===== src/rtl/ped_pkg.sv =====
// Shared types and defaults for the pedestrian crossing request unit.
package ped_pkg;

  typedef enum logic [1:0] {
    IDLE  = 2'd0,
    REQ   = 2'd1,
    WALK  = 2'd2,
    FLASH = 2'd3
  } ped_state_t;

  localparam int DEF_DEBOUNCE_CYC = 270000;    // 10 ms at 27 MHz
  localparam int DEF_TICK_CYC     = 27000000;  // 1 s at 27 MHz
  localparam int DEF_WALK_TICKS   = 5;
  localparam int DEF_FLASH_TICKS  = 4;

  // Tick counter holds at most max(walk, flash) - 1; never narrower than 1 bit.
  function automatic int tick_cnt_w(input int a, input int b);
    int m;
    m = (a > b) ? a : b;
    return (m > 1) ? $clog2(m) : 1;
  endfunction

  localparam int TICK_CNT_W = tick_cnt_w(DEF_WALK_TICKS, DEF_FLASH_TICKS);

endpackage


===== src/rtl/ped_crossing_req_debounce.sv =====
// Push-button conditioning: 2-flop synchronizer, debounce counter and
// registered one-cycle press pulse on the debounced falling edge.
module btn_debounce
  import ped_pkg::*;
#(
  parameter int DEBOUNCE_CYC = DEF_DEBOUNCE_CYC
) (
  input  logic clk,
  input  logic rst,
  input  logic btn_n,
  output logic press
);

  localparam int CW = $clog2(DEBOUNCE_CYC + 1);

  logic          s1_q, s2_q;
  logic          db_q, db_d;
  logic          press_q, press_d;
  logic [CW-1:0] cnt_q, cnt_d;

  // Synchronizer, debounce state and press pulse registers.
  always_ff @(posedge clk or negedge rst) begin
    if (!rst) begin
      s1_q    <= 1'b1;
      s2_q    <= 1'b1;
      db_q    <= 1'b1;
      cnt_q   <= '0;
      press_q <= 1'b0;
    end else begin
      s1_q    <= btn_n;
      s2_q    <= s1_q;
      db_q    <= db_d;
      cnt_q   <= cnt_d;
      press_q <= press_d;
    end
  end

  // Count disagreeing cycles; once the count has reached DEBOUNCE_CYC the
  // next disagreeing cycle adopts the synchronized level and clears.
  always_comb begin
    cnt_d = '0;
    db_d  = db_q;
    if (s2_q != db_q) begin
      if (cnt_q == CW'(DEBOUNCE_CYC)) db_d = s2_q;
      else                            cnt_d = cnt_q + 1'b1;
    end
    press_d = db_q & ~db_d;
  end

  assign press = press_q;

endmodule


===== src/rtl/ped_crossing_req.sv =====
// Pedestrian crossing request: latches a debounced button press as ped_req,
// then sequences WALK / flashing DON'T-WALK on the controller's red phase.
module ped_crossing_req
  import ped_pkg::*;
#(
  parameter int DEBOUNCE_CYC = DEF_DEBOUNCE_CYC,
  parameter int TICK_CYC     = DEF_TICK_CYC,
  parameter int WALK_TICKS   = DEF_WALK_TICKS,
  parameter int FLASH_TICKS  = DEF_FLASH_TICKS
) (
  input  logic clk,
  input  logic rst,
  input  logic btn_n,
  input  logic red_on,
  output logic ped_req,
  output logic walk,
  output logic dont_walk
);

  localparam int PW = (TICK_CYC > 1) ? $clog2(TICK_CYC) : 1;
  localparam int TW = tick_cnt_w(WALK_TICKS, FLASH_TICKS);

  ped_state_t    state_q, state_d;
  logic [PW-1:0] presc_q, presc_d;
  logic [TW-1:0] tcnt_q, tcnt_d;
  logic          flash_ph_q, flash_ph_d;
  logic          red_q;
  logic          press, tick, red_rise, enter_walk, enter_flash, timed;

  btn_debounce #(.DEBOUNCE_CYC(DEBOUNCE_CYC)) u_db (
    .clk   (clk),
    .rst   (rst),
    .btn_n (btn_n),
    .press (press)
  );

  assign tick        = (presc_q == PW'(TICK_CYC - 1));
  assign red_rise    = red_on & ~red_q;
  assign enter_walk  = (state_q != WALK)  && (state_d == WALK);
  assign enter_flash = (state_q != FLASH) && (state_d == FLASH);
  assign timed       = (state_q == WALK) || (state_q == FLASH);

  // State register plus prescaler, tick counter, flash phase and red history.
  always_ff @(posedge clk or negedge rst) begin
    if (!rst) begin
      state_q    <= IDLE;
      presc_q    <= '0;
      tcnt_q     <= '0;
      flash_ph_q <= 1'b1;
      red_q      <= 1'b0;
    end else begin
      state_q    <= state_d;
      presc_q    <= presc_d;
      tcnt_q     <= tcnt_d;
      flash_ph_q <= flash_ph_d;
      red_q      <= red_on;
    end
  end

  // Next state; losing red in a timed phase beats an expiring timer.
  always_comb begin
    state_d = state_q;
    case (state_q)
      IDLE:    if (press) state_d = REQ;
      REQ:     if (red_rise) state_d = WALK;
      WALK: begin
        if (!red_on)                  state_d = IDLE;
        else if (tick && tcnt_q == '0) state_d = FLASH;
      end
      FLASH: begin
        if (!red_on)                  state_d = IDLE;
        else if (tick && tcnt_q == '0) state_d = IDLE;
      end
      default: state_d = IDLE;
    endcase
  end

  // Prescaler restarts on each timed-phase entry so phases are whole ticks.
  always_comb begin
    presc_d    = (enter_walk || enter_flash || tick) ? '0 : presc_q + 1'b1;
    tcnt_d     = tcnt_q;
    flash_ph_d = flash_ph_q;
    if (enter_walk) begin
      tcnt_d = TW'(WALK_TICKS - 1);
    end else if (enter_flash) begin
      tcnt_d     = TW'(FLASH_TICKS - 1);
      flash_ph_d = 1'b1;
    end else if (timed && tick) begin
      if (tcnt_q != '0) tcnt_d = tcnt_q - 1'b1;
      if (state_q == FLASH) flash_ph_d = ~flash_ph_q;
    end
  end

  // Moore lamp / request decode.
  always_comb begin
    ped_req   = 1'b0;
    walk      = 1'b0;
    dont_walk = 1'b1;
    case (state_q)
      REQ:     ped_req = 1'b1;
      WALK: begin
        walk      = 1'b1;
        dont_walk = 1'b0;
      end
      FLASH:   dont_walk = flash_ph_q;
      default: ;
    endcase
  end

endmodule


===== config.mk =====
export PLATFORM = ihp-sg13g2
export DESIGN_NAME = ped_crossing_req
export DESIGN_NICKNAME = d
export VERILOG_FILES = /design/src/rtl/ped_pkg.sv /design/src/rtl/ped_crossing_req_debounce.sv /design/src/rtl/ped_crossing_req.sv
export SDC_FILE = /design/constraint.sdc
export NUM_CORES = 1
export LEC_CHECK = 0
export BUFFER_PORTS_ARGS = -buffer_cell sg13g2_buf_2
export CORE_ASPECT_RATIO = 0.6
export CORE_UTILIZATION = 40
export DETAILED_ROUTE_END_ITERATION = 10
export GPL_ROUTABILITY_DRIVEN = 0
export PLACE_DENSITY = 0.59
export REMOVE_ABC_BUFFERS = 1
export SKIP_LAST_GASP = 1
export SLEW_MARGIN = 20
export SYNTH_ARGS = -nofsm -noshare
export SYNTH_HDL_FRONTEND = slang
export SYNTH_SLANG_ARGS = --single-unit

===== constraint.sdc =====
create_clock -name clk -period 2.5 [get_ports clk]
set_clock_uncertainty 0.2 [all_clocks]
set_input_delay 0.25 -clock clk [delete_from_list [all_inputs] [get_ports clk]]
set_output_delay 0.25 -clock clk [all_outputs]
set_load 0.03 [all_outputs]

==> flow_metrics.tcl, run 1 <==
set metrics [dict create \
    cts-root-buf "buf_8" \
    p_per_area_nw_per_um2 374 \
    route.metal4.wl_um 19 \
    tapCellCount 0 \
    clkPwrFrac 0.245 \
    cp-end-kind "flip-flop" \
    final_net_count 302 \
    worstMarginPinSlew_ps 530 \
    max_cap_viol_count 0 \
    switching_share 0.174 \
    metal2_length_um 2880 \
    period_minus_slack_ps 1810 \
    start_util 0.427 \
    chipHeight_um 120 \
    synthMostInstantiatedCell "dfrbpq_1" \
    seqPwrFrac 0.676 \
    use_metal3 0.0953 \
    p_leak_nw 398 \
    wirelength_um 6600 \
    relSlewSlack 0.789 \
    num_vias 1831 \
    cts.sinks 55 \
    netlist_instances 268 \
    ys_warn_count 1 \
    ys_seq_elements 55 \
    slew_violations 0 \
    antenna_found_initial 0 \
    grt_pass1_vias 1974 \
    netlist_top_cells_area "dfrbpq_1 57%, nor2_1 8.2%, xor2_1 6.7%" \
    cts_buffer_depth 2 \
    dieArea_um2 21000 \
    hp-class "flip-flop to flip-flop" \
    num_antenna_cells 0 \
    dr.pass1.iters 5 \
    rsz0062_at_grt "false" \
    drcViolationCount 0 \
    cts_tree "done" \
    place_area_um2 4890 \
    use_metal4 0 \
    core_um2 11200 \
    netSwitchingPower_w 0.000336 \
    clk_pin_slew_worst_paths_ps 30 \
    ant_nets 0 \
    drtIter0Drc 51 \
    port_buffers 6 \
    ys_top_cells_by_count "55 x dfrbpq_1, 54 x nor2_1, 26 x nand2_1, 22 x xor2_1, 21 x xnor2_1" \
    finalCritPeriodShare 0.723 \
    area_growth_pct 8.26 \
    grt_max_degree 9 \
    grt-ovfl-total 0 \
    synth_cell_type_count 23 \
    htree_levels 3 \
    use_metal2 0.0869 \
    viasPerCell 6.16 \
    rows 21 \
    cts_buffers 9 \
    dp_hpwl_um 4910 \
    grt_usage 0.0461 \
    clock.fmax_ghz 0.553 \
    io_pins 7 \
    design_area_um2 5160 \
    timing_worst_setup_path_type "flip-flop to flip-flop" \
    synthesis.area_um2 4760 \
    status "finished, final reports clean" \
    hold_viol 0 \
    ys.flop_type "dfrbpq_1" \
    path_max_fanout 6 \
    die_width_um 176 \
    ys_seq_area_frac 0.565 \
    top_usage_layer "Metal3" \
    internal_power_w 0.00159 \
    setup_viol 0 \
    clk_latency_ps 180 \
    wl_per_cell_um 22.2 \
    peakVddDrop_uv 2570 \
    drive_gt1_frac 0.0572 \
    fill_cells 640 \
    required_ps 2360 \
    synth_top_area_frac 0.565 \
    p_comb_frac 0.079 \
    timing.setup.tns_ps 0 \
    drv_fanout 0 \
    yosysTopAreaCell "dfrbpq_1" \
    metal3_length_um 3690 \
    arrival_ps 1670 \
    grt_pass1_wl_um 10900 \
    synth.avg_cell_area_um2 17.8 \
    startpoint_type "flip-flop" \
]
## flip-flops by register name, summed over array words and instances, names as in the netlist
register,count
flash_ph_q,1
state_q,2
u_db.press,1
u_db.s2_q,1
presc_q,25
u_db.s1_q,1
u_db.db_q,1
u_db.cnt_q,19
red_q,1
tcnt_q,3
## cells by family after synthesis
logic type	Yosys count	synth area share
buffers and inverters	19	0.0240
AO/OA/AOI/OAI	10	0.0190
XOR/XNOR	43	0.131
multiplexers	2	0.00762
AND/OR/NAND/NOR	139	0.253
flip-flops	55	0.565
## worst paths after layout
| path | endpoint | slack (ps) | cells after the start | startpoint |
|---|---|---|---|---|
| worst min-delay path | u_db.press | 90 | 1 | u_db.db_q |
| worst min register to register | u_db.press | 90 | 1 | u_db.db_q |
| worst max register to register | tcnt_q[1] | 690 | 5 | presc_q[0] |
| max in group asynchronous | presc_q[21] | 1320 | 4 | rst |
| worst max-delay path | tcnt_q[1] | 690 | 5 | presc_q[0] |
| min in group asynchronous | u_db.cnt_q[13] | 110 | 1 | rst |
## repair_timing
action / 4_1_cts / 5_1_grt
resized for setup: 0 / 0
setup buffers: 0 / 0
hold buffers: 1 / 2
setup endpoints to repair: 0 / 0
endpoints found under the hold margin: 1 / 2
## worst max-delay path: stages (launching register included)
cell and delay (ps):
dfrbpq_1 220, nand4_1 310, nor4_2 330, nand4_1 310, nand2b_1 170, mux2_1 150
## metrics by stage
step / total power, W / std cells / setup slack [ps] / hold WS, ps / utilization
6_report: 0.00193 / 297 / 693 / 89.1 / 0.462
5_1_grt: 0.00200 / 297 / 534 / 104 / 0.462
4_1_cts: 0.00195 / 295 / 687 / 1.18 / 0.459
3_5_place_dp: 0.00147 / 284 / 690 / -3.90 / 0.438
3_3_place_gp: 0.00147 / 284 / 781 / -12.5 / 0.438
2_1_floorplan: 0.00141 / 262 / 926 / -16.4 / -
## final cells by class
cell class	instances	area, µm²	area share
clock buffer	9	212	0.0412
clock inverter	1	5.44	0.00106
inverter	13	70.8	0.0137
multi-input combinational	194	1960	0.379
sequential	55	2690	0.522
timing repair buffer	25	220	0.0426
## layer usage
| layer | up-vias | share of wire |
|---|---|---|
| Metal1 | 994 | - |
| Metal2 | 823 | 0.44 |
| Metal3 | 12 | 0.56 |
| Metal4 | 2 | 0.0029 |
| Metal5 | - | 0.0011 |
## power groups by stage
stage          Clock, W  Sequential (W)  Combinational, W
6_report       0.000473         0.00130          0.000153
3_3_place_gp          0         0.00132          0.000151
2_1_floorplan         0         0.00131         0.0000994
3_5_place_dp          0         0.00132          0.000153
4_1_cts        0.000486         0.00130          0.000155
5_1_grt        0.000515         0.00131          0.000174
## placed cells by master (no fill, tap or decap), drive strengths merged, types with 4 or more instances in the layout
cell type and instances:
xnor2 21, dfrbpq 55, nor3 11, nand4 13
nand2b 5, nor4 9, nand2 26, o21ai 6
xor2 22, nand3 11, a21oi 4, buf 31
inv 14, nor2 54
(Power assumes the default switching activity.)
==> run 2, diff against run 1 <==
Settings changed: PLACE_DENSITY 0.59 to 0.61.
Clock period 2.5 ns to 1.5 ns, I/O delays scaled along.
==> run 2 against run 1 <==
Routed wire length up 7.2%. Non-clock buffer count increased by 27. Via count is 3.3% higher. Final cell count is 9.1% higher. Clock-buffer cell count stayed put. Largest cell class unchanged. Cell area increased by 5.8%. Utilization grew 2.7 points. First-iteration DRC count up 7.8%. Highest routed layer is now Metal4. Fmax is 26% higher.
==> flow_metrics.tcl, run 2 (same netlist as run 1, synthesis figures left out) <==
set metrics [dict create \
    worst_r2r_path_depth 6 \
    cts_buffers 9 \
    wirelength_um 7070 \
    worst_path_max_delay_cell "dfrbpq_2" \
    cp_common_cell "nand4_1" \
    cts-root-buf "buf_8" \
    clk_pin_slew_worst_paths_ps 30 \
    worstPathCellList "nand4_1 > nor4_2 > buf_2 > nand4_1 > mux2_1 > a21oi_1" \
    seqPwrFrac 0.663 \
    startpoint_type "flip-flop" \
    port_buffers 6 \
    grt-ovfl-total 0 \
    rsz0062_at_grt "true" \
    worstMarginPinSlew_ps 359 \
    antenna_found_initial 0 \
    dieArea_um2 21000 \
    drcViolationCount 0 \
    grt_pass1_vias 2045 \
    reg2reg_slack_ps 60 \
    r2r_end "state_q[0]" \
    hold_viol 0 \
    p_total_w 0.00325 \
    cts_buffer_depth 2 \
    clk_latency_ps 170 \
    final_net_count 329 \
    relSlewSlack 0.857 \
    period_minus_slack_ps 1440 \
    htree_levels 3 \
    status "finished, final reports clean" \
    chipHeight_um 120 \
    viasPerCell 5.84 \
    grt_usage 0.0484 \
    largest-register "presc_q" \
    switching_share 0.175 \
    die_width_um 176 \
    max_stage_delay_ps 190 \
    crit_family "simple AND/OR/NAND/NOR gates" \
    wl_per_cell_um 21.8 \
    dp_hpwl_um 5190 \
    num_vias 1892 \
    finalCritPeriodShare 0.957 \
    p_comb_frac 0.096 \
    tapCellCount 0 \
    reg.largest.list "presc_q (25), u_db.cnt_q (19), tcnt_q (3)" \
    drive_gt1_frac 0.117 \
    dr.pass1.iters 4 \
    core_um2 11200 \
    p_per_area_nw_per_um2 596 \
    path_max_fanout 4 \
    place_area_um2 5070 \
    rows 21 \
    largest_reg_flops 25 \
    area_growth_pct 14.6 \
    hold_ws_ps 14.7 \
    cts_tree "done" \
    arrival_ps 1270 \
    max_cap_viol_count 0 \
    clkPwrFrac 0.241 \
    reg2reg_from "presc_q[11]" \
    required_ps 1340 \
    io_pins 7 \
    design_area_um2 5460 \
    ant_nets 0 \
    num_antenna_cells 0 \
    drtIter0Drc 55 \
    cts.sinks 55 \
    start_util 0.427 \
    critPathBufInv 1 \
    placed_cells 305 \
    clock.fmax_ghz 0.697 \
    peakVddDrop_uv 20700 \
    netSwitchingPower_w 0.000570 \
    setup_viol 0 \
    p_leak_nw 379 \
    drv_fanout 0 \
    grt_pass1_wl_um 11700 \
    timing_worst_setup_path_type "flip-flop to flip-flop" \
    grt_max_degree 9 \
    internal_power_w 0.00268 \
    cp-end-kind "flip-flop" \
    slew_violations 0 \
    fill_cells 647 \
    hp-class "primary input to async pin" \
    final_cell_mix "54 x nor2_1, 54 x dfrbpq_1, 29 x buf_1, 26 x nand2_1, 22 x xor2_1" \
    instances_no_fill 324 \
]
run 2: cell types whose count changed in the layout (fill, tap and decap cells not counted), sizes merged:
cell  previous run  this run
buf             31        58
run 2: power by group through the flow:
stage               sequential, W  combinational (W)  clock, W
floorplan                 0.00218           0.000166         0
global placement          0.00217           0.000308         0
detailed placement        0.00218           0.000310         0
CTS                       0.00216           0.000315  0.000805
global route              0.00217           0.000350  0.000853
finish                    0.00216           0.000311  0.000785
run 2: what timing repair did:
action,CTS,global route
hold buffers,3,0
setup buffers,2,4
pin swaps,1,7
hold endpoints to repair,3,0
setup endpoints to repair,3,33
gates resized for setup,1,9
run 2: final cells by class:
cell class | instances | area (µm²) | share of cell area
sequential | 55 | 2700 | 0.494
multi-input combinational | 194 | 2010 | 0.369
timing repair buffer | 52 | 463 | 0.0847
clock buffer | 9 | 212 | 0.0389
inverter | 13 | 70.8 | 0.0130
clock inverter | 1 | 5.44 | 0.000997
run 2: metal layers:
layer | vias to the layer above | share of wire | wire length (µm) | GRT usage
Metal1 | 1050 | - | - | -
Metal2 | 826 | 0.47 | 3290 | 0.101
Metal3 | 16 | 0.53 | 3720 | 0.0930
Metal4 | 0 | 0.0079 | 56 | 0
Metal5 | - | 0 | 0 | 0
run 2: worst max path at each step:
stage | startpoint | end | slack [ps] | depth (start not counted)
finish | presc_q[11] | state_q[0] | 60 | 6
global route | presc_q[12] | flash_ph_q | -10 | 7
CTS | u_db.cnt_q[2] | u_db.cnt_q[18] | 20 | 6
detailed placement | presc_q[3] | presc_q[17] | -40 | 6
global placement | presc_q[13] | state_q[0] | 5 | 5
floorplan | presc_q[0] | tcnt_q[1] | -70 | 5
run 2: per-stage QoR:
stage,util,setup slack [ps],setup TNS [ps]
2_1_floorplan,-,-74.4,-314
3_3_place_gp,0.455,5.19,0
3_5_place_dp,0.455,-37.5,-93.9
4_1_cts,0.481,22.8,0
5_1_grt,0.489,-10.0,-18.8
6_report,0.489,64.3,0
==> run 3, diff against run 2 <==
Settings changed: SETUP_SLACK_MARGIN from default to 0.1.
==> run 3 against run 2 <==
Routed wire length grew 6.7%. Combinational power grew 26%. Non-clock buffer count grew 17. First-iteration DRC count grew 16%. Die area is the same. Via count grew 3.0%. Critical path depth grew 2. Clock power grew 0.8%. Utilization grew 2.8 points. Fmax shrank 0.68%. Critical endpoint is now presc_q[13]. Largest power group unchanged.
==> flow_metrics.tcl, run 3 (same netlist as run 1, synthesis figures left out) <==
set metrics [dict create \
    clk_pin_slew_worst_paths_ps 30 \
    clkPwrFrac 0.236 \
    period_minus_slack_ps 1450 \
    internal_power_w 0.00274 \
    cts_tree "done" \
    metal2_length_um 3750 \
    dr.pass1.iters 4 \
    pre_cts_ws_ps -37.5 \
    cp-end-kind "flip-flop" \
    route.metal4.wl_um 49 \
    grt_pass1_wl_um 12000 \
    design_area_um2 5770 \
    p_per_area_nw_per_um2 580 \
    clock.fmax_ghz 0.692 \
    required_ps 1340 \
    dieArea_um2 21000 \
    viasPerCell 5.72 \
    slew_violations 0 \
    drtIter0Drc 64 \
    p_comb_frac 0.118 \
    drcViolationCount 0 \
    setup_viol 0 \
    final_cell_mix "50 x dfrbpq_1, 42 x buf_1, 36 x nor2_1, 25 x nand2_1, 22 x xor2_1" \
    timing_worst_setup_path_type "flip-flop to flip-flop" \
    antenna_found_initial 0 \
    fin_ws_ps 54.5 \
    chipHeight_um 120 \
    reg2reg_slack_ps 50 \
    startpoint_type "flip-flop" \
    rsz0062_at_grt "true" \
    max_stage_delay_ps 180 \
    io_pins 7 \
    clk_latency_ps 180 \
    cts_buffers 9 \
    p_total_w 0.00335 \
    grt-ovfl-total 0 \
    hp-class "primary input to async pin" \
    r2r_end "presc_q[13]" \
    ant_nets 0 \
    largest-register "presc_q" \
    wl_per_cell_um 22.1 \
    metal3_length_um 3740 \
    num_vias 1949 \
    max_cap_viol_count 0 \
    place_area_um2 5070 \
    peakVddDrop_uv 12500 \
    netSwitchingPower_w 0.000609 \
    dp_hpwl_um 5190 \
    layout_commonest_cell "dfrbpq_1" \
    cts-root-buf "buf_8" \
    worst_r2r_path_depth 8 \
    reg2reg_from "presc_q[2]" \
    path_max_fanout 6 \
    wirelength_um 7550 \
    p_leak_nw 364 \
    num_antenna_cells 0 \
    status "finished, final reports clean" \
    worstMarginPinSlew_ps 302 \
    drv_fanout 0 \
    die_width_um 176 \
    cts_buffer_depth 2 \
    switching_share 0.182 \
    final_net_count 346 \
    start_util 0.427 \
    grt_pass1_vias 2107 \
    rows 21 \
    grt_max_degree 9 \
    timing.setup.tns_ps 0 \
    finalCritPeriodShare 0.964 \
    cts.sinks 55 \
    area_growth_pct 21.1 \
    seqPwrFrac 0.646 \
    reg.largest.list "presc_q (25), u_db.cnt_q (19), tcnt_q (3)" \
    largest_reg_flops 25 \
    relSlewSlack 0.880 \
    arrival_ps 1290 \
    post-route-util 0.517 \
    port_buffers 6 \
    worstPathCellList "nand4_1 > buf_2 > buf_4 > nor3_1 > buf_2 > nand4_1 > xor2_1 > nor2_1" \
    drive_gt1_frac 0.214 \
    htree_levels 3 \
    hold_viol 0 \
    worst_path_max_delay_cell "dfrbpq_1" \
    grt_usage 0.0496 \
    tapCellCount 0 \
    core_um2 11200 \
]
## run 3: metal layers
layer | vias to the layer above | global-route usage | share of wire
Metal1 | 1088 | - | -
Metal2 | 847 | 0.105 | 0.50
Metal3 | 14 | 0.0942 | 0.50
Metal4 | 0 | 0 | 0.0065
Metal5 | - | 0 | 0
## run 3: worst max-delay path by stage
stage	depth (start not counted)	start	end	slack (ps)
after floorplan	5	presc_q[0]	tcnt_q[1]	-70
after global placement	5	presc_q[13]	state_q[0]	5
after detailed placement	6	presc_q[3]	presc_q[17]	-40
after CTS	6	presc_q[12]	state_q[0]	80
after global routing	8	presc_q[2]	presc_q[13]	-40
final	8	presc_q[2]	presc_q[13]	50
## run 3: critical path: cells and delay by family, from the launching register on
kind / cells / cell delay, ps
simple gates: 4 / 480
flops: 1 / 180
buf+inv: 3 / 330
xor+xnor: 1 / 130
## run 3: final cells by class
type | count | area, µm²
fill | 634 | 5390
timing repair buffer | 69 | 640
clock buffer | 9 | 212
clock inverter | 1 | 5.44
multi-input combinational | 194 | 2140
inverter | 13 | 70.8
sequential | 55 | 2700
## run 3: repair_timing
action | in CTS | in global routing
setup buffers | 8 | 15
hold buffers | 3 | 0
hold endpoints to repair | 3 | 0
pin swaps | 7 | 40
endpoints found under the setup margin | 33 | 41
resized for setup | 11 | 38
## run 3: power groups by stage
stage / Combinational, W / Clock, W / Sequential, W
global placement: 0.000308 / 0 / 0.00217
CTS: 0.000317 / 0.000805 / 0.00216
floorplan: 0.000166 / 0 / 0.00218
detailed placement: 0.000310 / 0 / 0.00218
finish: 0.000393 / 0.000791 / 0.00216
global route: 0.000435 / 0.000858 / 0.00217
## run 3: through the flow
stage	hold slack [ps]	instances
2_1_floorplan	-17.8	262
3_3_place_gp	-15.2	305
3_5_place_dp	-15.8	305
4_1_cts	13.4	326
5_1_grt	28.9	341
6_report	20.8	341
